**src/rtl/spdif_pkg.sv**
```systemverilog
// Shared constants and types for the S/PDIF (IEC 60958) transmitter.
// Defines the preamble patterns, the subframe slot map and the frame/block sizes.
package spdif_pkg;

  localparam int SLOTS_PER_SUBFRAME      = 32;
  localparam int HALF_CELLS_PER_SUBFRAME = 2 * SLOTS_PER_SUBFRAME;
  localparam int FRAMES_PER_BLOCK        = 192;

  // Preamble patterns in half-cell order, MSB first. A 1 means the level is
  // opposite to the line level just before the preamble.
  localparam logic [7:0] PREAMBLE_B = 8'b1110_1000;
  localparam logic [7:0] PREAMBLE_M = 8'b1110_0010;
  localparam logic [7:0] PREAMBLE_W = 8'b1110_0100;

  localparam logic [4:0] SLOT_AUDIO_FIRST = 5'd4;
  localparam logic [4:0] SLOT_AUDIO_LAST  = 5'd27;
  localparam logic [4:0] SLOT_V           = 5'd28;
  localparam logic [4:0] SLOT_U           = 5'd29;
  localparam logic [4:0] SLOT_C           = 5'd30;
  localparam logic [4:0] SLOT_P           = 5'd31;

  localparam logic [7:0] FRAME_LAST = 8'(FRAMES_PER_BLOCK - 1);

  typedef enum logic {
    CH_LEFT  = 1'b0,
    CH_RIGHT = 1'b1
  } channel_e;

  typedef enum logic [1:0] {
    PRE_B,
    PRE_M,
    PRE_W
  } preamble_e;

  function automatic logic [7:0] preamble_bits(input preamble_e p);
    case (p)
      PRE_B:   return PREAMBLE_B;
      PRE_M:   return PREAMBLE_M;
      default: return PREAMBLE_W;
    endcase
  endfunction

endpackage

```
**src/rtl/spdif_bmc_enc.sv**
```systemverilog
// Biphase-mark line encoder: owns the registered line level and the
// reference level captured at each preamble start.
module spdif_bmc_enc (
  input  logic clk,
  input  logic rst,
  input  logic tick_i,
  input  logic first_half_i,
  input  logic bit_i,
  input  logic pre_i,
  input  logic pre_start_i,
  input  logic pre_bit_i,
  output logic signal_o
);

  logic signal_q, signal_d;
  logic ref_q, ref_d;

  always_comb begin
    signal_d = signal_q;
    ref_d    = ref_q;
    if (tick_i) begin
      if (pre_i) begin
        // Preamble levels are absolute relative to the level before it,
        // so the reference is grabbed from the live line at half-cell 0.
        if (pre_start_i) begin
          ref_d    = signal_q;
          signal_d = signal_q ^ pre_bit_i;
        end else begin
          signal_d = ref_q ^ pre_bit_i;
        end
      end else if (first_half_i) begin
        signal_d = ~signal_q;
      end else begin
        signal_d = signal_q ^ bit_i;
      end
    end
  end

  // NOTE: state registers use non-blocking assignments so every flop samples
  // the pre-edge values regardless of process ordering.
  always_ff @(posedge clk or negedge rst) begin
    if (!rst) begin
      signal_q <= 1'b0;
      ref_q    <= 1'b0;
    end else begin
      signal_q <= signal_d;
      ref_q    <= ref_d;
    end
  end

  assign signal_o = signal_q;

endmodule

```
**src/rtl/spdif_tx.sv**
```systemverilog
// S/PDIF transmitter top: half-cell timing, subframe/frame sequencing,
// sample handshake, parity and U/C bit selection feeding the BMC encoder.
module spdif_tx
  import spdif_pkg::*;
#(
  parameter int CLK_PER_BIT      = 8,
  parameter int CLK_PER_BIT_LOG2 = 3
) (
  input  logic         clk,
  input  logic         rst,
  input  logic [23:0]  data_i,
  input  logic         valid_i,
  output logic         ack_o,
  output logic         lrck_o,
  input  logic [191:0] udata_i,
  input  logic [191:0] cdata_i,
  output logic         underrun_o,
  output logic         signal_o
);

  localparam int HALF = CLK_PER_BIT / 2;
  localparam int CW   = (CLK_PER_BIT_LOG2 > 1) ? CLK_PER_BIT_LOG2 - 1 : 1;
  localparam logic [CW-1:0] HALF_LAST = CW'(HALF - 1);

  logic [CW-1:0]  cnt_q, cnt_d;
  logic [5:0]     hc_q, hc_d;
  channel_e       ch_q, ch_d;
  logic [7:0]     frame_q, frame_d;
  logic [23:0]    data_q, data_d;
  logic           v_q, v_d;
  logic [191:0]   ublk_q, ublk_d;
  logic [191:0]   cblk_q, cblk_d;
  logic           parity_q, parity_d;

  logic           tick;
  logic           cell_end;
  logic           sub_start;
  logic           first_half;
  logic           is_pre;
  logic [4:0]     slot;
  logic [4:0]     audio_idx;
  logic [7:0]     blk_idx;
  logic           slot_bit;
  preamble_e      pre_sel;
  logic [7:0]     pre_pattern;
  logic           pre_bit;

  assign tick       = (cnt_q == '0);
  assign cell_end   = (cnt_q == HALF_LAST);
  assign sub_start  = tick && (hc_q == 6'd0);
  assign first_half = ~hc_q[0];
  assign is_pre     = (hc_q < 6'd8);
  assign slot       = hc_q[5:1];
  assign audio_idx  = slot - SLOT_AUDIO_FIRST;
  assign blk_idx    = FRAME_LAST - frame_q;

  // The request/consume strobes are combinational on the subframe-start
  // cycle; gating with rst keeps them low while reset is held.
  assign ack_o      = rst && sub_start && valid_i;
  assign underrun_o = rst && sub_start && !valid_i;
  assign lrck_o     = ch_q;

  always_comb begin
    pre_sel = PRE_W;
    if (ch_q == CH_LEFT) begin
      pre_sel = (frame_q == 8'd0) ? PRE_B : PRE_M;
    end
  end

  assign pre_pattern = preamble_bits(pre_sel);
  assign pre_bit     = pre_pattern[3'd7 - hc_q[2:0]];

  always_comb begin
    slot_bit = 1'b0;
    if (slot >= SLOT_AUDIO_FIRST && slot <= SLOT_AUDIO_LAST) begin
      slot_bit = data_q[audio_idx];
    end else begin
      case (slot)
        SLOT_V:  slot_bit = v_q;
        SLOT_U:  slot_bit = ublk_q[blk_idx];
        SLOT_C:  slot_bit = cblk_q[blk_idx];
        SLOT_P:  slot_bit = parity_q;
        default: slot_bit = 1'b0;
      endcase
    end
  end

  // NOTE: every next-state signal gets its hold value first, so no path
  // through this block leaves a variable unassigned (no latches).
  always_comb begin
    cnt_d    = cell_end ? '0 : cnt_q + 1'b1;
    hc_d     = hc_q;
    ch_d     = ch_q;
    frame_d  = frame_q;
    data_d   = data_q;
    v_d      = v_q;
    ublk_d   = ublk_q;
    cblk_d   = cblk_q;
    parity_d = parity_q;

    if (cell_end) begin
      hc_d = hc_q + 6'd1;
      if (hc_q == 6'(HALF_CELLS_PER_SUBFRAME - 1)) begin
        ch_d = (ch_q == CH_LEFT) ? CH_RIGHT : CH_LEFT;
        if (ch_q == CH_RIGHT) begin
          frame_d = (frame_q == FRAME_LAST) ? 8'd0 : frame_q + 8'd1;
        end
      end
    end

    if (sub_start) begin
      data_d = valid_i ? data_i : 24'd0;
      v_d    = ~valid_i;
      if (ch_q == CH_LEFT && frame_q == 8'd0) begin
        ublk_d = udata_i;
        cblk_d = cdata_i;
      end
    end

    // Parity covers slots 4..30 and is emitted in slot 31.
    if (tick && first_half && !is_pre && slot != SLOT_P) begin
      parity_d = (slot == SLOT_AUDIO_FIRST) ? slot_bit : (parity_q ^ slot_bit);
    end
  end

  // NOTE: the 192-bit block registers are reset along with everything else,
  // so U/C never carry unknowns even if read before the first block latch.
  always_ff @(posedge clk or negedge rst) begin
    if (!rst) begin
      cnt_q    <= '0;
      hc_q     <= 6'd0;
      ch_q     <= CH_LEFT;
      frame_q  <= 8'd0;
      data_q   <= 24'd0;
      v_q      <= 1'b0;
      ublk_q   <= '0;
      cblk_q   <= '0;
      parity_q <= 1'b0;
    end else begin
      cnt_q    <= cnt_d;
      hc_q     <= hc_d;
      ch_q     <= ch_d;
      frame_q  <= frame_d;
      data_q   <= data_d;
      v_q      <= v_d;
      ublk_q   <= ublk_d;
      cblk_q   <= cblk_d;
      parity_q <= parity_d;
    end
  end

  spdif_bmc_enc u_bmc_enc (
    .clk          (clk),
    .rst          (rst),
    .tick_i       (tick),
    .first_half_i (first_half),
    .bit_i        (slot_bit),
    .pre_i        (is_pre),
    .pre_start_i  (hc_q == 6'd0),
    .pre_bit_i    (pre_bit),
    .signal_o     (signal_o)
  );

endmodule
```
**config.mk**
```make
export PLATFORM = ihp-sg13g2
export DESIGN_NAME = spdif_tx
export DESIGN_NICKNAME = d
export VERILOG_FILES = /design/src/rtl/spdif_pkg.sv /design/src/rtl/spdif_bmc_enc.sv /design/src/rtl/spdif_tx.sv
export SDC_FILE = /design/constraint.sdc
export NUM_CORES = 1
export LEC_CHECK = 0
export BUFFER_PORTS_ARGS = -buffer_cell sg13g2_buf_2
export CAP_MARGIN = 20
export CORE_ASPECT_RATIO = 0.6
export CORE_MARGIN = 24
export CORE_UTILIZATION = 45
export CTS_BUF_LIST = sg13g2_buf_8
export DETAILED_ROUTE_END_ITERATION = 16
export PLACE_DENSITY = 0.73
export SLEW_MARGIN = 10
export SYNTH_ARGS = -nofsm -noshare
export SYNTH_HDL_FRONTEND = slang
export SYNTH_SLANG_ARGS = --single-unit
```
**constraint.sdc**
```tcl
create_clock -name clk -period 4.6 [get_ports clk]
set_clock_uncertainty 0.05 [all_clocks]
set_input_delay 1.15 -clock clk [delete_from_list [all_inputs] [get_ports clk]]
set_output_delay 1.15 -clock clk [all_outputs]
set_load 0.02 [all_outputs]
```
**ihp-sg13g2_excerpts/config.mk**
```make
# From ihp-sg13g2/config.mk (excerpt)
# A value set with ?= is a default, which the design's own settings replace.
export DONT_USE_CELLS += \
sg13g2_lgcp_1 \
sg13g2_sighold \
sg13g2_slgcp_1 \
sg13g2_dfrbp_2
export MIN_ROUTING_LAYER    ?= Metal2
export MAX_ROUTING_LAYER    ?= Metal5
```
**ihp-sg13g2_excerpts/tech.lef**
```lef
# From ihp-sg13g2/lef/sg13g2_tech.lef (excerpt)
LAYER Metal1
  TYPE ROUTING ;
  DIRECTION HORIZONTAL ;
  PITCH 0.42 ;
  WIDTH 0.16 ;
END Metal1
LAYER Metal2
  TYPE ROUTING ;
  DIRECTION VERTICAL ;
  PITCH 0.48 ;
  WIDTH 0.20 ;
END Metal2
LAYER Metal3
  TYPE ROUTING ;
  DIRECTION HORIZONTAL ;
  PITCH 0.42 ;
  WIDTH 0.20 ;
END Metal3
LAYER Metal4
  TYPE ROUTING ;
  DIRECTION VERTICAL ;
  PITCH 0.48 ;
  WIDTH 0.20 ;
END Metal4
LAYER Metal5
  TYPE ROUTING ;
  DIRECTION HORIZONTAL ;
  PITCH 0.42 ;
  WIDTH 0.20 ;
END Metal5
# From ihp-sg13g2/lef/sg13g2_stdcell.lef (excerpt)
SITE CoreSite
  CLASS CORE ;
  SIZE 0.48 BY 3.78 ;
END CoreSite
```
**ihp-sg13g2_excerpts/setRC.tcl**
```tcl
# From ihp-sg13g2/setRC.tcl (excerpt)
# Resistance in kohm and capacitance in pF, per um of wire. Final timing uses extracted values instead.
set_layer_rc -layer Metal2 -resistance 2.53519E-03 -capacitance 1.69121E-04
set_layer_rc -layer Metal3 -resistance 1.54329E-03 -capacitance 1.82832E-04
set_layer_rc -layer Metal4 -resistance 6.31424E-04 -capacitance 1.66454E-04
set_layer_rc -layer Metal5 -resistance 6.84051E-04 -capacitance 8.57431E-05
set_wire_rc -signal -resistance 2.07259E-03 -capacitance 1.73072E-04
set_wire_rc -clock -resistance 2.48603E-03 -capacitance 1.44812E-04
```
**ihp-sg13g2_excerpts/cells.lib**
```liberty
/* Excerpt of the cell library that the flow read, with its values unchanged. Cells: for some kinds
   of gate, the type with the most instances after synthesis. Some cells of the worst setup path
   after layout are included. Some of that path's arcs have their delay table, in full. The other
   tables are samples, cut to their first index points. Other cells, attributes and tables are
   omitted. */
/* ihp-sg13g2/lib/sg13g2_stdcell_typ_1p20V_25C.lib */
library (sg13g2_stdcell_typ_1p20V_25C) {
  delay_model : table_lookup;
  capacitive_load_unit (1,pf);
  leakage_power_unit : "1pW";
  time_unit : "1ns";
  voltage_unit : "1V";
  nom_temperature : 25;
  nom_voltage : 1.2;
  operating_conditions (sg13g2_stdcell_typ_1p20V_25C) {
    process : 1;
    temperature : 25;
    voltage : 1.2;
  }
  power_lut_template (POWER_7x7ds1) {
    variable_1 : input_transition_time;
    variable_2 : total_output_net_capacitance;
  }
  lu_table_template (TIMING_DELAY_7x7ds1) {
    variable_1 : input_net_transition;
    variable_2 : total_output_net_capacitance;
  }
  power_lut_template (passive_POWER_7x1ds1) {
    variable_1 : input_transition_time;
  }
  cell (sg13g2_buf_8) {
    area : 23.5872;
    cell_leakage_power : 692.69;
    pin (X) {
      direction : "output";
      function : "A";
      timing () {
        related_pin : "A";
        timing_sense : positive_unate;
        timing_type : combinational;
        cell_rise (TIMING_DELAY_7x7ds1) {
          index_1 ("0.0186, 0.0966, 0.174, 0.3294, 0.6408, 1.263, 2.5074");
          index_2 ("0.001, 0.1872, 0.312, 0.5184, 0.864, 1.44, 2.4");
          values ( \
            "0.0558704, 0.128711, 0.172578, 0.244419, 0.365035, 0.565099, 0.898737", \
            "0.0936785, 0.167695, 0.211413, 0.283443, 0.403843, 0.604508, 0.938082", \
            "0.118276, 0.194256, 0.23788, 0.309986, 0.430223, 0.630608, 0.964049", \
            "0.153844, 0.234287, 0.277558, 0.348997, 0.468887, 0.668695, 1.00243", \
            "0.202884, 0.292883, 0.335451, 0.406911, 0.526009, 0.725633, 1.05896", \
            "0.269509, 0.377137, 0.419155, 0.489546, 0.608051, 0.806617, 1.13888", \
            "0.359444, 0.487487, 0.536873, 0.606497, 0.725066, 0.923544, 1.25452" \
          );
        }
      }
    }
    pin (A) {
      direction : "input";
      capacitance : 0.00856578;
      rise_capacitance : 0.00870885;
      fall_capacitance : 0.00842272;
    }
  }
  cell (sg13g2_dfrbpq_1) {
    area : 48.9888;
    cell_leakage_power : 510.516;
    pin (Q) {
      direction : "output";
      function : "IQ";
    }
    pin (CLK) {
      direction : "input";
      capacitance : 0.00276968;
      rise_capacitance : 0.00296935;
      fall_capacitance : 0.00253673;
      internal_power () {
        rise_power (passive_POWER_7x1ds1) {
          index_1 ("0.0186, 0.0966, 0.174");
          values ( \
            "0.0110468, 0.0106605, 0.0106869" \
          );
        }
      }
    }
    pin (D) {
      direction : "input";
      capacitance : 0.00141962;
      rise_capacitance : 0.00140953;
      fall_capacitance : 0.00142972;
    }
    pin (RESET_B) {
      direction : "input";
      capacitance : 0.00508666;
      rise_capacitance : 0.00509659;
      fall_capacitance : 0.00507838;
    }
    ff (IQ,IQN) {
      clear : "RESET_B'";
      clocked_on : "CLK";
      next_state : "D";
    }
  }
  cell (sg13g2_inv_1) {
    area : 5.4432;
    pin (Y) {
      direction : "output";
      function : "!(A)";
      timing () {
        related_pin : "A";
        timing_sense : negative_unate;
        timing_type : combinational;
        cell_fall (TIMING_DELAY_7x7ds1) {
          index_1 ("0.0186, 0.0966, 0.174, 0.3294, 0.6408, 1.263, 2.5074");
          index_2 ("0.001, 0.0234, 0.039, 0.0648, 0.108, 0.18, 0.3");
          values ( \
            "0.0198838, 0.0721482, 0.106608, 0.163526, 0.258838, 0.417664, 0.68239", \
            "0.0396842, 0.11785, 0.155482, 0.21366, 0.309006, 0.467732, 0.732414", \
            "0.0504068, 0.151895, 0.196172, 0.259858, 0.357974, 0.517016, 0.781368", \
            "0.0639681, 0.20284, 0.259958, 0.33725, 0.447722, 0.613551, 0.87889", \
            "0.0825663, 0.278092, 0.355484, 0.457674, 0.59548, 0.788178, 1.07181", \
            "0.10692, 0.382434, 0.493138, 0.633677, 0.820791, 1.06594, 1.40599", \
            "0.138582, 0.518518, 0.678865, 0.883179, 1.1421, 1.4823, 1.92415" \
          );
        }
      }
    }
    pin (A) {
      direction : "input";
      capacitance : 0.00286745;
      rise_capacitance : 0.0029192;
      fall_capacitance : 0.00281571;
    }
  }
  cell (sg13g2_mux2_1) {
    area : 18.144;
    cell_leakage_power : 246.339;
    pin (X) {
      direction : "output";
      function : "(!S*A0)+(S*A1)";
      internal_power () {
        related_pin : "S";
        rise_power (POWER_7x7ds1) {
          index_1 ("0.0186, 0.0966, 0.174");
          index_2 ("0.001, 0.0234, 0.039");
          values ( \
            "0.00907677, 0.00945737, 0.00948487", \
            "0.00898543, 0.00934673, 0.00940513", \
            "0.00895423, 0.00924473, 0.00930633" \
          );
        }
      }
    }
    pin (A0) {
      direction : "input";
      capacitance : 0.00278055;
      rise_capacitance : 0.00282301;
      fall_capacitance : 0.00273808;
    }
    pin (A1) {
      direction : "input";
      capacitance : 0.00288461;
      rise_capacitance : 0.0029269;
      fall_capacitance : 0.00284232;
    }
    pin (S) {
      direction : "input";
      capacitance : 0.00505031;
      rise_capacitance : 0.00509659;
      fall_capacitance : 0.00500403;
    }
  }
  cell (sg13g2_nand2_1) {
    area : 7.2576;
    cell_leakage_power : 81.2456;
    pin (Y) {
      direction : "output";
      function : "!(A*B)";
    }
    pin (A) {
      direction : "input";
      capacitance : 0.00288593;
      rise_capacitance : 0.00292764;
      fall_capacitance : 0.00284422;
    }
    pin (B) {
      direction : "input";
      capacitance : 0.00297812;
      rise_capacitance : 0.00309603;
      fall_capacitance : 0.0028602;
    }
  }
  cell (sg13g2_nor3_1) {
    area : 9.072;
    pin (Y) {
      direction : "output";
      function : "!(A+B+C)";
      timing () {
        related_pin : "C";
        timing_sense : negative_unate;
        timing_type : combinational;
        cell_rise (TIMING_DELAY_7x7ds1) {
          index_1 ("0.0186, 0.0966, 0.174, 0.3294, 0.6408, 1.263, 2.5074");
          index_2 ("0.001, 0.0234, 0.039, 0.0648, 0.108, 0.18, 0.3");
          values ( \
            "0.05497, 0.255903, 0.392517, 0.618077, 0.995398, 1.62475, 2.67217", \
            "0.079928, 0.28532, 0.42247, 0.648649, 1.02742, 1.6559, 2.70405", \
            "0.0963977, 0.315647, 0.452484, 0.678887, 1.0568, 1.68655, 2.73439", \
            "0.11943, 0.375461, 0.516709, 0.74326, 1.12112, 1.75048, 2.79877", \
            "0.152682, 0.473243, 0.633798, 0.873176, 1.25466, 1.88333, 2.93113", \
            "0.200094, 0.611651, 0.809913, 1.09075, 1.50509, 2.14683, 3.19143", \
            "0.268871, 0.802406, 1.05985, 1.41127, 1.91209, 2.6306, 3.7215" \
          );
        }
      }
    }
    pin (A) {
      direction : "input";
      capacitance : 0.00301098;
      rise_capacitance : 0.00297013;
      fall_capacitance : 0.00305182;
    }
    pin (B) {
      direction : "input";
      capacitance : 0.00302226;
      rise_capacitance : 0.00301265;
      fall_capacitance : 0.00303188;
    }
    pin (C) {
      direction : "input";
      capacitance : 0.00289876;
      rise_capacitance : 0.00297618;
      fall_capacitance : 0.00282134;
    }
  }
  cell (sg13g2_o21ai_1) {
    area : 9.072;
    cell_leakage_power : 126.64;
    pin (Y) {
      direction : "output";
      function : "!((A1+A2)*B1)";
    }
    pin (A1) {
      direction : "input";
      capacitance : 0.00337155;
      rise_capacitance : 0.00346418;
      fall_capacitance : 0.00327892;
    }
    pin (A2) {
      direction : "input";
      capacitance : 0.0033406;
      rise_capacitance : 0.00352754;
      fall_capacitance : 0.00315366;
    }
    pin (B1) {
      direction : "input";
      capacitance : 0.00320963;
      rise_capacitance : 0.00329962;
      fall_capacitance : 0.00311964;
    }
  }
}
```
### Word-level counts from Yosys, hierarchy flattened

Cells that the tools add are included.

| word-level totals | value |
|---|---|
| bits in writable memories | 0 |
| logic and storage cells | 81 |
| ROM bits | 0 |
| input port bits | 411 |
| output and inout port bits | 4 |
| memories kept | 0 |
| bits in latches | 0 |
| register bits | 429 |

| cells by class | value |
|---|---|
| equal/unequal tests | 10 |
| add/subtract/negate cells | 6 |
| $mul | 0 |
| div/mod/pow operators | 0 |
| multiplexer cells | 21 |
| bitwise logic cells | 8 |
| shift-type cells | 0 |
| reduce and logical (&&, ||, !) cells | 19 |
| order comparisons | 6 |

Operators with widths:

| operator | number |
|---|---|
| 24-bit 2-to-1 mux | 1 |
| 5-bit equality test (second input constant) | 4 |
| 1-bit binary-select mux with 8-bit select | 2 |
| 1-bit 2-to-1 mux | 11 |
| 1-bit logical AND | 9 |
| 8-bit by 9-bit less-than comparator with 1-bit output (second input constant) | 1 |
| 8-bit by 1-bit adder with 8-bit output (second input constant) | 1 |
| 8-bit equality test (second input constant) | 1 |
| 8-bit zero test | 1 |
| 8-bit 2-to-1 mux | 1 |
| 4-bit one-hot mux with 2 select lines | 1 |
| 8-bit subtractor (first input constant) | 1 |
| 6-bit by 1-bit adder with 6-bit output (second input constant) | 1 |
| 6-bit equality test (second input constant) | 1 |
| 6-bit zero test | 1 |
| 5-bit by 6-bit less-than comparator with 1-bit output (second input constant) | 1 |
| 6-bit by 4-bit less-than comparator with 1-bit output (second input constant) | 1 |
| 3-bit AND reduction | 2 |
| 1-bit binary-select mux with 5-bit select | 1 |
| 5-bit by 3-bit equality test with 1-bit output (second input constant) | 1 |
| 5-bit by 3-bit greater-or-equal comparator with 1-bit output (second input constant) | 1 |
| 5-bit <= comparator (second input constant) | 1 |
| 5-bit != test (second input constant) | 1 |
| 5-bit by 3-bit subtractor with 5-bit output (second input constant) | 1 |
| other kinds (13) | 23 |

### Logic depth before layout (Yosys ltp)

| depth | value |
|---|---|
| word-level depth | 10 |
| depth in mapped cells | 12 |
| depth with buffers taken out | 8 |

### By module

From an unflattened synthesis, not the netlist that was laid out.

| unflattened totals | value |
|---|---|
| cell total of the unflattened synthesis | 1322 |
| area, all modules | 37353.7 um^2 |

Modules (own cells, without submodules):

| module | area an instance (um^2) | times used | cells each | sequential area each (um^2) |
|---|---|---|---|---|
| spdif_tx | 37117.9 | 1 | 1307 | 20918.2 |
| spdif_bmc_enc | 235.8 | 1 | 15 | 98.0 |

### Worst setup path before layout

Ideal clock, no wire load.

| path | value |
|---|---|
| kind | input to output |
| start | input port valid_i |
| end | output port ack_o |
| setup slack | 1662 ps |
| buffers on the path | 2 |
| data arrival time | 1738 ps |
| cell stages on the path | 4 |
| cell sequence | buf_1 > buf_1 > inv_1 > nor3_1 |

| on the way | value |
|---|---|
| word-level cells in the longest chain between the ends | 1 |

Ends and longest elaborated chain:

| what | line | source |
|---|---|---|
| start, declared | spdif_tx.sv:12 | `input logic valid_i,` |
| 1-bit logical AND | spdif_tx.sv:59 | `assign ack_o = rst && sub_start && valid_i;` |
| end, declared | spdif_tx.sv:13 | `output logic ack_o,` |

No other way between the ends.

### Worst setup path in the final report

| path | value |
|---|---|
| start | register frame_q[3] |
| end | register cblk_q[36] |

| on the way | value |
|---|---|
| word-level cells in the longest chain between the ends | 3 |

Ends and longest elaborated chain:

| what | line | source |
|---|---|---|
| start, declared | spdif_tx.sv:28 | `logic [7:0] frame_q, frame_d;` |
| start signal, assigned | spdif_tx.sv:143 | `frame_q <= frame_d;` |
| 8-bit zero test | spdif_tx.sv:114 | `if (ch_q == CH_LEFT && frame_q == 8'd0) begin` |
| 1-bit logical AND | spdif_tx.sv:114 |  |
| 2-bit AND reduction (no line) | n/a |  |
| end signal, assigned | spdif_tx.sv:147 | `cblk_q <= cblk_d;` |
| end, declared | spdif_tx.sv:32 | `logic [191:0] cblk_q, cblk_d;` |

No other way between the ends.
A chain may end at the register's enable or synchronous reset.

### The excerpt's cells in the synthesized netlist

Cells by type:

| cell type | number | area (um^2) |
|---|---|---|
| dfrbpq_1 | 429 | 21016.2 |
| mux2_1 | 429 | 7783.8 |
| nand2_1 | 70 | 508.0 |
| buf_8 | 65 | 1533.2 |
| o21ai_1 | 42 | 381.0 |
| nor3_1 | 21 | 190.5 |
| inv_1 | 12 | 65.3 |
| types not in the excerpt (29) | 316 | 6017.8 |
| all cells | 1384 | 37495.8 |

### Cell delays on the worst setup path of the routed design

Loads are pin plus wire capacitance. Wire resistance can move a delay away from a plain table lookup.

| launch | value |
|---|---|
| kind | register to register |
| launch clock arrival | 0.3222 ns |

Arcs:

| cell type | timing arc | transitions | wire delay to the input (ns) | slew at the input (ns) | output load (pF) | arc delay (ns) | arrival at the output (ns) |
|---|---|---|---|---|---|---|---|
| dfrbpq_1 | CLK -> Q | rise -> fall | 0.0000 | 0.0339 | 0.0600 | 0.2967 | 0.6189 |
| nor3_2 | A -> Y | fall -> rise | 0.0004 | 0.1881 | 0.0310 | 0.2526 | 0.8719 |
| and3_1 | B -> X | rise -> rise | 0.0002 | 0.2303 | 0.0179 | 0.2243 | 1.0964 |
| inv_1 | A -> Y | rise -> fall | 0.0004 | 0.0912 | 0.0050 | 0.0521 | 1.1489 |
| nor3_1 | C -> Y | fall -> rise | 0.0000 | 0.0344 | 0.0841 | 0.7913 | 1.9402 |
| buf_8 | A -> X | rise -> rise | 0.0013 | 1.0532 | 0.0770 | 0.2873 | 2.2289 |
| buf_2 | A -> X | rise -> rise | 0.0020 | 0.0815 | 0.0419 | 0.1493 | 2.3801 |
| buf_2 | A -> X | rise -> rise | 0.0006 | 0.0946 | 0.0565 | 0.1765 | 2.5572 |
| buf_1 | A -> X | rise -> rise | 0.0017 | 0.1218 | 0.0527 | 0.2373 | 2.7962 |
| mux2_1 | S -> X | rise -> fall | 0.0003 | 0.2191 | 0.0074 | 0.2210 | 3.0175 |

| end of the path | value |
|---|---|
| data arrival time | 3.0176 ns |
| data required time | 4.7439 ns |
| setup slack | 1.7262 ns |

==> results.rst <==
.. list-table::
   :header-rows: 1

   * - Metric
     - Value
   * - Most area-hungry cell type in the Yosys netlist
     - sg13g2_dfrbpq_1
   * - Total negative setup slack
     - 0 ns
   * - DR DRC count
     - 0
   * - Number of max-slew violations in the final report
     - 0
   * - Routability cong.
     - 0.5586
   * - Share of the synthesized area in the top cell type
     - 0.5605
   * - Endpoints failing setup
     - 0
   * - Via total after detailed routing
     - 12990
   * - Post-CTS setup buffer count
     - 0
   * - TritonCTS clock tree
     - done
   * - Required time of the worst setup path
     - 4.74 ns
   * - Drt first-iter violations
     - 547
   * - Initial cell density of the core
     - 0.4592
   * - Clk buf depth
     - 3
   * - Final wirelength
     - 87130 microns
   * - Period utilisation layout
     - 0.6247
   * - Synthesized net count
     - 1795
   * - Post-route ant nets
     - 0
   * - Area added between synthesis and finish
     - 12.30%
   * - Critical path, cell by cell
     - nor3_2, and3_1, inv_1, nor3_1, buf_8, buf_2, buf_2, buf_1, mux2_1
   * - Vias per std cell
     - 6.634
   * - Most congested layer reported by global routing
     - Metal2
   * - Number of placed I/O pins
     - 415
   * - Final antenna diode count
     - 0
   * - Largest fanout of any net on the critical path
     - 8
   * - Global-route wire length before repair
     - 124600 microns
   * - Number of max-fanout violations in the final report
     - 0
   * - Routed length on Metal3
     - 41170 microns
   * - Hold violation total from the final report
     - 0
   * - Peak per-stage delay on the critical path
     - 0.79 ns
   * - Status
     - completed
   * - Peak ir drop on the vdd network
     - 0.002956 V
   * - Well-tap cell count
     - 0
   * - Post-CTS sizing
     - 0
   * - Top post-synthesis cells by area
     - sg13g2_dfrbpq_1 (56%), sg13g2_mux2_1 (21%), sg13g2_mux4_1 (9.5%)
   * - Number of violations of the max-capacitance limit
     - 0
   * - Filler Cell Count
     - 4257
   * - Maximum number of pins on one net before global-route repair
     - 9
   * - Antenna violations before repair
     - 0
   * - Maximum achievable frequency
     - 348.0 MHz
   * - Grt Metal2 use
     - 0.2236
   * - Pleak
     - 2776 nW
   * - Cell area after synthesis
     - 37500 sq um
   * - Multi-input gate area
     - 14150 sq um
   * - Overall Global Routing Usage
     - 0.09641
   * - X dimension of the die
     - 420.7 microns
   * - Metal2 wire length
     - 45420 microns
   * - Height of the chip
     - 271.6 microns
   * - H-Tree Depth
     - 3
   * - Number of global-route vias before repair
     - 14990
   * - Number of synthesized register bits
     - 429
   * - Final Total Pwr
     - 7.505 mW
   * - Synth cell types
     - 36
   * - Min-delay worst type
     - register to register
   * - Clock Sink Count
     - 429
   * - Area inside the core boundary
     - 81660 sq um
   * - Cell type of the slowest stage on the worst timing path
     - sg13g2_nor3_1
   * - Final min period
     - 2.874 ns
   * - Kind of start point of the critical path
     - register
   * - Dominant register cell in the synthesized netlist
     - sg13g2_dfrbpq_1
   * - Register area
     - 21020 sq um
   * - Final routed wire length divided by cell count
     - 44.50 microns
   * - Global routing usage on Metal3
     - 0.1674
   * - Top post-synthesis cells by count
     - sg13g2_dfrbpq_1 (429), sg13g2_mux2_1 (429), sg13g2_mux4_1 (93), sg13g2_nand2_1 (70), sg13g2_buf_8 (65)
   * - Fraction of final layout cells sized beyond drive strength 1
     - 0.2543
   * - Fraction of the yosys area taken by sequential cells
     - 0.5605
   * - Synth Instances
     - 1384
   * - Critical Path Sink Type
     - register
   * - WL Metal4
     - 543 microns
   * - Final net count
     - 2367
   * - Number of buffers inserted during clock tree synthesis
     - 63
   * - DPL Wire Length
     - 71910 microns
   * - Data arrival time of the critical path
     - 3.02 ns
   * - Buffers on Ports
     - 414
   * - Clock Latency Late Sink
     - 0.32 ns
   * - Most Frequent Cell on Critical Path
     - sg13g2_buf_2
   * - Avg Cell Area, Syn
     - 27.09 sq um
   * - Max_slew headroom
     - 0.5800
   * - Hold-fix buffers at CTS
     - 0
   * - Clock-pin transition on the worst setup and hold timing paths
     - 0.03 ns
   * - Metal4 Use GR
     - 0
   * - Root buffer selected by CTS
     - sg13g2_buf_8
   * - Detailed-router iteration count before antenna repair
     - 4
   * - Pwr Density
     - 178.2 nW/um^2
   * - Category of the most critical setup path
     - register to register
   * - Number of warning messages in the yosys log
     - 1
   * - RSZ-0062 raised after global routing
     - false
   * - Area of the die
     - 114200 sq um
   * - Total congestion overflow
     - 0
   * - Count of standard-cell rows
     - 58
   * - Transition time of the tightest slew-check pin
     - 1.053 ns
## kinds of logic after synthesis
kind of cell | Yosys count | share of synthesized area
simple gates | 205 | 0.04786
compound gates | 82 | 0.02171
mux | 522 | 0.3021
flops | 429 | 0.5605
xor+xnor | 15 | 0.005807
buf+inv | 131 | 0.06204
## state kept, by name, indices dropped and copies added, names as in the netlist
signal / count
lrck_o: 1
cblk_q: 192
ublk_q: 192
frame_q: 8
v_q: 1
parity_q: 1
data_q: 24
u_bmc_enc.ref_q: 1
hc_q: 6
u_bmc_enc.signal_o: 1
cnt_q: 2
## through the flow
stage	area [sq um]	util	setup slack, ns	cells	hold WS (ns)
after floorplan	37500	-	1.662	1384	0.2117
after global placement	40560	0.4967	1.565	1891	0.2252
after detailed placement	40560	0.4967	1.452	1891	0.2293
after CTS	42110	0.5156	1.650	1958	0.2384
after global routing	42110	0.5156	1.451	1958	0.2506
final	42110	0.5156	1.726	1958	0.2370
## worst max-delay path: cells and delay by family, from the launching register on
kind,cells,cell delay (ns)
flip-flops,1,0.30
multiplexers,1,0.22
buffers and inverters,5,0.91
AND/OR/NAND/NOR,3,1.26
## path summary, 6_finish.rpt
path                                     to  cells after the start  slack (ns)  startpoint
worst max-delay path             cblk_q[36]                      9        1.73  frame_q[3]
worst min-delay path              data_q[5]                      2        0.24   data_q[5]
worst max register to register   cblk_q[36]                      9        1.73  frame_q[3]
worst min register to register    data_q[5]                      2        0.24   data_q[5]
max in group asynchronous       cblk_q[177]                      8        1.81         rst
min in group asynchronous       cblk_q[103]                      1        1.01         rst
## where the power goes
group	internal [mW]	switching (mW)
clock	1.04	0.926
combinational	0.217	0.155
sequential	5.10	0.0641
total	6.36	1.14
## area by class of cell
type                       count  area share
timing repair buffer         622      0.1258
clock buffer                  65     0.03641
sequential                   429      0.4991
clock inverter                 2   0.0003016
multi-input combinational    824      0.3361
inverter                      16    0.002241
## placed cells by master, fill, tap and decap left out, types with 2 or more instances in the layout
master	Yosys	layout
sg13g2_nor2b_1	11	11
sg13g2_o21ai_1	42	42
sg13g2_a22oi_1	15	15
sg13g2_nand2_1	70	70
sg13g2_or2_1	2	2
sg13g2_xor2_1	2	2
sg13g2_nand3_1	13	13
sg13g2_nor3_1	21	21
sg13g2_nor4_1	14	14
sg13g2_a21oi_1	16	16
sg13g2_and3_1	3	3
sg13g2_inv_1	12	13
sg13g2_nor2_1	28	28
sg13g2_inv_2	4	5
sg13g2_buf_2	15	419
sg13g2_buf_1	18	201
sg13g2_nor2_2	2	2
sg13g2_and2_1	6	6
sg13g2_xnor2_1	13	13
sg13g2_mux4_1	93	93
sg13g2_nand2b_1	13	13
sg13g2_and4_1	4	4
sg13g2_a221oi_1	5	5
sg13g2_a21o_1	3	3
sg13g2_buf_8	65	66
sg13g2_dfrbpq_1	429	429
sg13g2_nor3_2	2	2
sg13g2_mux2_1	429	429
sg13g2_nand4_1	12	12
## layer usage
metal   share of wire  vias to the layer above
Metal2           0.52                     6242
Metal4         0.0062                        0
Metal3           0.47                       77
Metal1              -                     6670
Metal5              0                        -
Note: power is estimated with default switching activity, not from simulation.
